<file path="src/rtl/alu_serial_sequencer.sv">
// rtl/alu_serial_sequencer.sv - bit-serial add/subtract sequencer with carry-in and result flags
// One full adder is reused across WIDTH SHIFT cycles, LSB first; flags are registered in FLAGS.

module alu_serial_sequencer #(
   parameter int WIDTH = 8
) (
   input  logic             Clock,
   input  logic             Reset,
   input  logic             Start,
   input  logic [1:0]       Op,
   input  logic [WIDTH-1:0] A,
   input  logic [WIDTH-1:0] B,
   input  logic             CarryIn,
   input  logic             Ack,
   output logic             Ready,
   output logic             Busy,
   output logic             Valid,
   output logic [WIDTH-1:0] Result,
   output logic             isOverflow,
   output logic             isCarry,
   output logic             isZero,
   output logic             isSign
);

   localparam int CW = (WIDTH > 2) ? $clog2(WIDTH) : 1;
   localparam logic [CW-1:0] LAST_BIT = CW'(WIDTH - 1);

   typedef enum logic [1:0] {
      IDLE  = 2'd0,
      SHIFT = 2'd1,
      FLAGS = 2'd2,
      DONE  = 2'd3
   } state_t;

   state_t state;
   state_t state_next;

   logic [CW-1:0]    count;
   logic [WIDTH-1:0] a_q;
   logic [WIDTH-1:0] bp_q;
   logic             carry;
   logic             sum_bit;
   logic             carry_out;
   logic             a_bit;
   logic             bp_bit;

   always_comb begin
      a_bit     = a_q[count];
      bp_bit    = bp_q[count];
      sum_bit   = a_bit ^ bp_bit ^ carry;
      carry_out = (a_bit & bp_bit) | (a_bit & carry) | (bp_bit & carry);
   end

   always_ff @(posedge Clock) begin
      if (Reset) begin
         state <= IDLE;
      end else begin
         state <= state_next;
      end
   end

   always_comb begin
      state_next = state;
      Ready      = 1'b0;
      Busy       = 1'b0;
      Valid      = 1'b0;
      case (state)
         IDLE: begin
            Ready = 1'b1;
            if (Start) begin
               state_next = SHIFT;
            end
         end
         SHIFT: begin
            Busy = 1'b1;
            if (count == LAST_BIT) begin
               state_next = FLAGS;
            end
         end
         FLAGS: begin
            Busy       = 1'b1;
            state_next = DONE;
         end
         DONE: begin
            Valid = 1'b1;
            if (Ack) begin
               state_next = IDLE;
            end
         end
         default: begin
            state_next = IDLE;
         end
      endcase
   end

   // Op[0] selects subtraction (invert B), Op[1] selects the external carry as the seed.
   always_ff @(posedge Clock) begin
      if (Reset) begin
         count      <= '0;
         carry      <= 1'b0;
         a_q        <= '0;
         bp_q       <= '0;
         Result     <= '0;
         isOverflow <= 1'b0;
         isCarry    <= 1'b0;
         isZero     <= 1'b0;
         isSign     <= 1'b0;
      end else begin
         case (state)
            IDLE: begin
               if (Start) begin
                  a_q   <= A;
                  bp_q  <= Op[0] ? ~B : B;
                  carry <= Op[1] ? CarryIn : Op[0];
                  count <= '0;
               end
            end
            SHIFT: begin
               Result[count] <= sum_bit;
               carry         <= carry_out;
               count         <= count + 1'b1;
            end
            FLAGS: begin
               isCarry    <= carry;
               isSign     <= Result[WIDTH-1];
               isZero     <= ~|Result;
               isOverflow <= (a_q[WIDTH-1] ^ Result[WIDTH-1]) &
                             (bp_q[WIDTH-1] ^ Result[WIDTH-1]);
            end
            default: begin
            end
         endcase
      end
   end

endmodule

</file>
<file path="config.mk">
export PLATFORM = asap7
export DESIGN_NAME = alu_serial_sequencer
export DESIGN_NICKNAME = d
export VERILOG_FILES = /design/src/rtl/alu_serial_sequencer.sv
export SDC_FILE = /design/constraint.sdc
export NUM_CORES = 1
export LEC_CHECK = 0
export CAP_MARGIN = 20
export CORE_ASPECT_RATIO = 2
export CORE_MARGIN = 1
export CORE_UTILIZATION = 50
export CORNER = TC
export DETAILED_ROUTE_END_ITERATION = 10
export DONT_BUFFER_PORTS = 1
export PLACE_DENSITY = 0.68
export SETUP_SLACK_MARGIN = 10.0
export SLEW_MARGIN = 20
export SYNTH_ARGS = -nofsm -noshare
export SYNTH_HDL_FRONTEND = slang
export SYNTH_SLANG_ARGS = --single-unit
</file>
<file path="constraint.sdc">
# times in ps, capacitances in fF
create_clock -name Clock -period 390 [get_ports Clock]
set_input_delay 58.5 -clock Clock [delete_from_list [all_inputs] [get_ports Clock]]
set_output_delay 58.5 -clock Clock [all_outputs]
set_load 1 [all_outputs]
</file>
==> qor.txt, run 1 <==
Outcome: finished clean
CP peak stage delay: 78 ps
GRT Total Usage: 7.01%
Synth Register Bits: 34
Layout fillers: 284
Mapped Area: 26.3 um^2
H-tree Lvls: 2
WS Path Type: reg -> reg
Grt ovf: 0
Leading cell type in the layout, fill and taps excluded: DFFHQNx1
CP top delay family: simple AND/OR/NAND/NOR gates
VDD IR max: 2.55 mV
Fin. max-slew vios: 0
Cell Chain, Critical Path: NOR2x1, OA211x2, OR4x1, FAx1, BUFx3, OR3x1, AOI21x1
Largest net degree at the start of global routing: 28
Total wire length: 482 um
First-pass iteration count of the detailed router: 4
Clock Tree Buf Depth: 2
Worst-margin pin slew: 132 ps
Sequential area share after synthesis: 37.6%
Pwr Density: 7100 nW/um^2
ANT cells: 0
WL per Instance: 1.70 um
Share of cells above drive strength 1: 32.5%
Boundary pin count: 38
Syn Inst Count: 208
Yosys Warn Count: 1
Worst-path fanout max: 8
WHS: 14.5 ps
Setup violations, final: 0
Initial core utilization: 52.0%
Finished Layout Cells: 283
Post-synth cell types: 25
GR Util M3: 16.4%
Final core utilization: 56.2%
Final Critical Period: 340 ps
DIE WIDTH: 7.13 um
GR Layer Usage M4: 2.45%
Clock Latency Late Sink: 51 ps
Area grow syn2layout: 8.25%
Most Crowded Layer GR: M3
DIE AREA: 87.5 um^2
Min-delay worst type: in -> reg
Vias/cell: 6.22
Hold Startpoint: Start
Leak: 0.0241 uW
First-pass GRT wire length: 780 um
Fmax: 2940 MHz
Syn avg cell area: 0.127 um^2
Worst reg2reg path startpoint: count[1]
PostCTS Resize Cnt: 0
Dpl cells: 274
R2r setup slk: 50 ps
DP Wirelength: 384 um
Rows: 37
Die height: 12.3 um
CORE AREA: 50.7 um^2
# DRC: 0
Setup TNS: 0 ps
CTS sink cnt: 34
Slowest CP cell: DFFHQNx1
Port Buffers: 0
CTS root buf: BUFx2
Max_cap viols: 0
Multi-input logic area: 13.8 um^2
M2 usage: 11.4%
Number of global-route vias before repair: 1706
WP data required: 427 ps
TritonCTS Buffers: 5
Tcrit/Tclk final: 87.1%
Synth Net Count: 232
Slew HR: 58.7%
Most frequent cells in the layout: DFFHQNx1 (34), OA211x2 (28), INVx1 (26), NAND2x1 (25), AO21x1 (15)
Vias: 1760
Crit end category: flop
Crit. Startpoint: count[1]
GPL Wtd Cong: 0.548
FF/Latch Area: 9.91 um^2
CTS tree: done
Crit start category: flop
Placed inst area: 27.8 um^2
Final ANT Viol Nets: 0
Arr. time, crit path: 376 ps
Hold Vio Cnt, Final: 0
Nets@finish: 234
Clk_skew: 3.92 ps
Reg clk slew, reported paths: 29 ps
RSZ-0062 raised after global routing: no
Cell area after layout: 28.5 um^2
Initial drt markers: 47
Buffers and inverters on the worst path: 1
==> per-stage QoR <==
step / total power (uW) / worst slack (ps)
6_report: 202 / 50.4
5_1_grt: 208 / 38.2
4_1_cts: 203 / 51.3
3_5_place_dp: 154 / -29.8
3_3_place_gp: 154 / -32.2
2_1_floorplan: 155 / 58.2
==> final timing paths <==
| path | end | cells past startpoint |
|---|---|---|
| setup reg to reg | Result[3] | 7 |
| setup / recovery | Result[3] | 7 |
| hold / removal | state[0] | 2 |
| hold reg to reg | Result[7] | 1 |
==> cell type report <==
| class | instances | area share (%) |
|---|---|---|
| timing repair buffer | 9 | 2.86 |
| clock buffer | 6 | 1.69 |
| sequential | 34 | 34.8 |
| inverter | 29 | 4.60 |
| tap | 74 | 7.57 |
| multi-input combinational | 131 | 48.5 |
==> synthesized netlist by cell type (all sizes together) <==
| master | n | area [um^2] |
|---|---|---|
| AND4 | 4 | 0.408 |
| XOR2 | 8 | 1.28 |
| INV | 29 | 1.31 |
| OA211 | 28 | 3.27 |
| AO21 | 15 | 1.31 |
| BUF | 14 | 1.28 |
| AND2 | 7 | 0.671 |
| NAND2 | 26 | 2.33 |
| OR3 | 10 | 0.875 |
| OR4 | 2 | 0.204 |
| AND3 | 7 | 0.612 |
| OAI21 | 3 | 0.350 |
| AOI211 | 1 | 0.175 |
| DFFHQN | 34 | 9.91 |
| AOI21 | 7 | 0.816 |
| AOI221 | 1 | 0.204 |
| NOR2 | 5 | 0.437 |
| OA21 | 5 | 0.510 |
| OA222 | 1 | 0.175 |
| FA | 1 | 0.204 |
==> report_power, final <==
part           switching, uW  leakage, uW  internal, uW
clock                   32.1     0.000477          17.8
combinational           19.6       0.0161          19.6
sequential              3.80      0.00758           109
total                   55.6       0.0241           147
==> metal layers <==
layer  wire length (um)  share of wire [%]
M5                   31                6.4
M6                    0                  0
M7                    0                  0
M3                  277                 57
M4                   33                6.8
M2                  139                 29
==> cells by family after synthesis <==
kind of cell	after synthesis	synth area share, %
fa+ha+maj	1	0.775
buf+inv	43	9.85
compound gates	61	25.8
xor+xnor	8	4.87
flops	34	37.6
simple gates	61	21.0
==> sequential cells by signal, summed over array words and instances, names as in the netlist <==
signal and count:
isCarry 1, a_q 8, isZero 1, count 3, isSign 1, isOverflow 1
state 2, carry 1, bp_q 8, Result 8
==> what timing repair did <==
item	CTS	global route
setup buffers	1	0
endpoints found under the hold margin	9	0
hold buffers	2	0
endpoints found under the setup margin	8	0
==> worst reg2reg max path, stage by stage (launching register included) <==
cell,delay [ps]
DFFHQNx1,78
NOR2x1,37
OA211x2,49
OR4x1,39
FAx1,48
BUFx3,31
OR3x1,33
AOI21x1,12
(Power assumes the default switching activity.)
==> run 2, diff against run 1 <==
--- a/config.mk
+++ b/config.mk
@@ -5,14 +5,15 @@
 export SDC_FILE = /design/constraint.sdc
 export NUM_CORES = 1
 export LEC_CHECK = 0
+export ABC_CLOCK_PERIOD_IN_PS = 390
 export CAP_MARGIN = 20
 export CORE_ASPECT_RATIO = 2
 export CORE_MARGIN = 1
-export CORE_UTILIZATION = 50
+export CORE_UTILIZATION = 62
 export CORNER = TC
 export DETAILED_ROUTE_END_ITERATION = 10
 export DONT_BUFFER_PORTS = 1
-export PLACE_DENSITY = 0.68
+export PLACE_DENSITY = 0.8
 export SETUP_SLACK_MARGIN = 10.0
 export SLEW_MARGIN = 20
 export SYNTH_ARGS = -nofsm -noshare
==> run 2 against run 1 <==
Sequential cell count did not move. Utilization up 14 points. Power rose by 1.1%. Sequential share of layout area up 0.20 points. Register-to-register slack better by 6 ps. Hold slack worse by 2.5 ps. Final area fell by 0.56%. Critical path type unchanged. Critical endpoint is now Result[4]. Largest cell class unchanged.
==> qor.txt, run 2 (synthesized netlist as in run 1, its figures left out) <==
Switching power: 56.9 uW
Arr. time, crit path: 371 ps
GPL Wtd Cong: 0.526
Vias: 1721
Total wire length: 469 um
GR Util M3: 20.0%
CP peak stage delay: 76 ps
Initial drt markers: 50
DIE AREA: 74.1 um^2
CTS root buf: BUFx2
Most Crowded Layer GR: M3
Boundary pin count: 38
Number of global-route vias before repair: 1743
Share of cells above drive strength 1: 32.9%
Die height: 11.2 um
WP data required: 427 ps
Setup TNS: 0 ps
Area grow syn2layout: 7.64%
CORE AREA: 40.4 um^2
Pwr Density: 7220 nW/um^2
GRT Total Usage: 8.22%
Combinational share of power: 19.1%
Top Registers: Result: 8 flops, a_q: 8 flops, bp_q: 8 flops
PostCTS Resize Cnt: 0
RSZ-0062 raised after global routing: no
Final Critical Period: 334 ps
Most frequent cells in the layout: DFFHQNx1 (34), OA211x2 (28), INVx1 (26), NAND2x1 (25), AO21x1 (15)
Crit start category: flop
Clock power frac: 25.6%
Final worst-path setup slack: 56.2 ps
CTS sink cnt: 34
Cell Chain, Critical Path: NOR2x1, OA211x2, OR4x1, FAx1, BUFx3, OR3x1, AOI21x1
Rows: 33
Hold Vio Cnt, Final: 0
Fin. max-slew vios: 0
Reg clk slew, reported paths: 31 ps
Slowest CP cell: DFFHQNx1
Vias/cell: 6.24
Slew HR: 60.0%
Setup Slack @ Placement: -30.0 ps
Initial core utilization: 65.2%
Largest net degree at the start of global routing: 28
Worst-path fanout max: 8
TritonCTS Buffers: 5
ANT cells: 0
Worst-margin pin slew: 128 ps
First-pass GRT wire length: 759 um
Clock Tree Buf Depth: 2
GR Layer Usage M4: 2.77%
Min-delay worst type: in -> reg
Outcome: finished clean
First-pass iteration count of the detailed router: 4
DP Wirelength: 372 um
VDD IR max: 2.45 mV
WL per Instance: 1.70 um
# DRC: 0
Fmax: 3000 MHz
WS Path Type: reg -> reg
Port Buffers: 0
Crit end category: flop
Final ANT Viol Nets: 0
Nets@finish: 234
Tcrit/Tclk final: 85.6%
Leading cell type in the layout, fill and taps excluded: DFFHQNx1
H-tree Lvls: 2
DIE WIDTH: 6.61 um
Grt ovf: 0
Sw frac: 27.8%
Reg power frac: 55.3%
CTS tree: done
Leak: 0.0242 uW
Cell area after layout: 28.4 um^2
Placed inst area: 27.6 um^2
M2 usage: 13.0%
Clock Latency Late Sink: 52 ps
Pint: 148 uW
Max_cap viols: 0
Setup violations, final: 0
Clk_skew: 4.58 ps
run 2: changes by cell type in the layout (fill, tap and decap cells not counted), sizes merged:
cell / delta
INV: +1
run 2: what timing repair did:
item	4_1_cts	5_1_grt
endpoints found under the hold margin	10	0
setup buffers	1	0
hold buffers	2	0
setup endpoints to repair	8	0
run 2: layout make-up:
class                   count  area (um^2)
flip-flops and latches     34         9.91
fillers                   231         12.1
multi-input cells         131         13.8
well taps                  66         1.92
clock inverters             1       0.0729
clock buffers               6        0.481
inverters                  29         1.31
repair buffers              9        0.816
run 2: per-layer routing:
layer | share of wire, % | up-vias | routed length [um]
M3 | 59 | 67 | 275
M2 | 29 | 921 | 138
M7 | 0 | - | 0
M6 | 0 | 0 | 0
M1 | - | 705 | -
M4 | 6.4 | 28 | 30
M5 | 5.1 | 0 | 24
run 2: path summary, 6_finish.rpt:
check                                from         to  slack [ps]  cells after the start
worst max register to register   count[1]  Result[4]          56                      7
worst min register to register  Result[7]  Result[7]          70                      1
worst max-delay path             count[1]  Result[4]          56                      7
worst min-delay path                Start   state[0]          12                      2
run 2: critical path: cells and delay by family (launching register included):
kind	cells	cell delay, ps
AND/OR/NAND/NOR	3	107
buffers and inverters	1	31
AO/OA/AOI/OAI	2	60
flip-flops	1	76
adder cells (fa/ha/maj)	1	44
run 2: per-stage QoR:
| step | std cells | power, uW | hold WS, ps | utilization (%) |
|---|---|---|---|---|
| after floorplan | 208 | 155 | 56.6 | - |
| after global placement | 266 | 153 | 55.1 | 68.2 |
| after detailed placement | 266 | 154 | 55.4 | 68.2 |
| after CTS | 276 | 205 | 11.4 | 70.2 |
| after global routing | 276 | 209 | 10.0 | 70.2 |
| final | 276 | 205 | 11.9 | 70.2 |
run 2: power by group through the flow:
stage	sequential [uW]	combinational [uW]	clock (uW)
after floorplan	117	38.1	0
after global placement	117	35.9	0
after detailed placement	118	36.4	0
after CTS	113	39.2	52.5
after global routing	113	41.0	54.8
final	113	39.2	52.4
==> run 3, diff against run 2 <==
--- a/config.mk
+++ b/config.mk
@@ -7,13 +7,15 @@
 export LEC_CHECK = 0
 export ABC_CLOCK_PERIOD_IN_PS = 390
 export CAP_MARGIN = 20
+export CELL_PAD_IN_SITES_DETAIL_PLACEMENT = 0
+export CELL_PAD_IN_SITES_GLOBAL_PLACEMENT = 2
 export CORE_ASPECT_RATIO = 2
 export CORE_MARGIN = 1
-export CORE_UTILIZATION = 62
+export CORE_UTILIZATION = 40
 export CORNER = TC
 export DETAILED_ROUTE_END_ITERATION = 10
 export DONT_BUFFER_PORTS = 1
-export PLACE_DENSITY = 0.8
+export PLACE_DENSITY_LB_ADDON = 0.1
 export SETUP_SLACK_MARGIN = 10.0
 export SLEW_MARGIN = 20
 export SYNTH_ARGS = -nofsm -noshare
==> run 3 against run 2 <==
Clock skew is 1.9 ps lower. Wire length rose by 15%. Non-clock buffer count fell by 6. Largest cell class unchanged.
==> qor.txt, run 3 (synthesized netlist as in run 1, its figures left out) <==
GRT Total Usage: 6.71%
WP data required: 432 ps
Worst reg2reg path startpoint: count[1]
Layout fillers: 375
WS Path Type: reg -> reg
Post-CTS setup buffers: 0
Crit. Startpoint: count[1]
Tcrit/Tclk final: 90.5%
Final Critical Period: 353 ps
WL per Instance: 1.87 um
CTS root buf: BUFx4
Setup violations, final: 0
Largest net degree at the start of global routing: 28
Vias/cell: 6.00
Rows: 42
Crit end category: flop
Dpl cells: 280
Reg clk slew, reported paths: 20 ps
Fmax: 2830 MHz
Boundary pin count: 38
Number of global-route vias before repair: 1726
DIE WIDTH: 7.74 um
Initial drt markers: 38
Clock Tree Buf Depth: 2
PostCTS Resize Cnt: 0
Slew HR: 56.2%
Clock Latency Late Sink: 55 ps
Arr. time, crit path: 395 ps
Most frequent cells in the layout: DFFHQNx1 (34), OA211x2 (28), INVx1 (26), NAND2x1 (25), AO21x1 (15)
Switching power: 56.8 uW
CP endpoint: Result[0]
Min-delay worst type: in -> reg
Hold Vio Cnt, Final: 0
WHS: 11.6 ps
Clk_skew: 2.71 ps
Total wire length: 538 um
Pint: 157 uW
Max_cap viols: 0
Share of cells above drive strength 1: 30.5%
Fin. max-slew vios: 0
H-tree Lvls: 2
Final ANT Viol Nets: 0
Worst-path fanout max: 8
R2r setup slk: 37 ps
Sw frac: 26.6%
Worst-margin pin slew: 140 ps
Crit Reg-Reg Endpoint: Result[0]
Initial core utilization: 41.0%
Pwr Density: 7520 nW/um^2
Cell area after layout: 28.4 um^2
Port Buffers: 0
Grt ovf: 0
Finished Layout Cells: 287
Clock power frac: 28.8%
Die height: 13.5 um
Leading cell type in the layout, fill and taps excluded: DFFHQNx1
GPL Wtd Cong: 0.488
CTS sink cnt: 34
First-pass iteration count of the detailed router: 3
Crit start category: flop
Combinational share of power: 18.0%
Setup TNS: 0 ps
Leak: 0.0232 uW
Final core utilization: 44.1%
First-pass GRT wire length: 855 um
Area grow syn2layout: 7.75%
Vias: 1723
Outcome: finished clean
Placed inst area: 27.7 um^2
TritonCTS Buffers: 5
CORE AREA: 64.3 um^2
R2R depth: 8
VDD IR max: 4.02 mV
CTS tree: done
DIE AREA: 104 um^2
DP Wirelength: 392 um
# DRC: 0
Nets@finish: 228
Reg power frac: 53.2%
ANT cells: 0
Top Registers: Result: 8 flops, a_q: 8 flops, bp_q: 8 flops
RSZ-0062 raised after global routing: no
[run 3: cell types whose count changed in the layout (fill, tap and decap cells not counted)]
cell | previous run | this run
BUFx2 | 7 | 1
BUFx3 | 6 | 2
BUFx4 | 0 | 5
BUFx6f | 1 | 0
INVx3 | 1 | 0
[run 3: worst min path at each step]
stage	slack, ps	cells after the start	start	end
6_report	12	2	Start	state[0]
5_1_grt	9	2	Start	state[0]
4_1_cts	11	2	Start	state[0]
3_5_place_dp	55	1	Reset	state[1]
3_3_place_gp	55	1	Reset	state[1]
2_1_floorplan	57	1	Reset	state[0]
[run 3: final cells by class]
class / count / area (um^2) / share of cell area, %
inverter: 29 / 1.31 / 4.62
sequential: 34 / 9.91 / 34.9
tap: 84 / 2.45 / 8.63
clock buffer: 6 / 0.627 / 2.21
multi-input combinational: 131 / 13.8 / 48.7
timing repair buffer: 3 / 0.248 / 0.873
[run 3: metal layers]
layer	track usage (%)	routed length, um
M5	2.78	22
M7	0	0
M6	0	0
M2	13.9	207
M3	13.2	265
M4	3.05	42
[run 3: worst max-delay path, stage by stage (launching register included)]
cell and delay (ps):
DFFHQNx1 84, INVx2 20, AND2x2 29, OA211x2 39
OR4x1 45, FAx1 46, BUFx3 31, OR3x1 32
AOI21x1 12
[run 3: what timing repair did]
action,in CTS,in global routing
hold buffers,1,0
endpoints found under the setup margin,0,0
hold endpoints to repair,11,0
[run 3: power groups by stage]
stage | clock network [uW] | logic [uW] | registers, uW
2_1_floorplan | 0 | 38.1 | 117
3_3_place_gp | 0 | 37.5 | 118
3_5_place_dp | 0 | 37.6 | 118
4_1_cts | 62.4 | 38.8 | 114
5_1_grt | 65.7 | 40.7 | 114
6_report | 61.4 | 38.5 | 114
[run 3: per-stage QoR]
step / total power (uW) / setup WS (ps)
2_1_floorplan: 155 / 58.2
3_3_place_gp: 155 / 39.9
3_5_place_dp: 155 / 36.8
4_1_cts: 215 / 37.6
5_1_grt: 220 / 25.1
6_report: 213 / 37.1
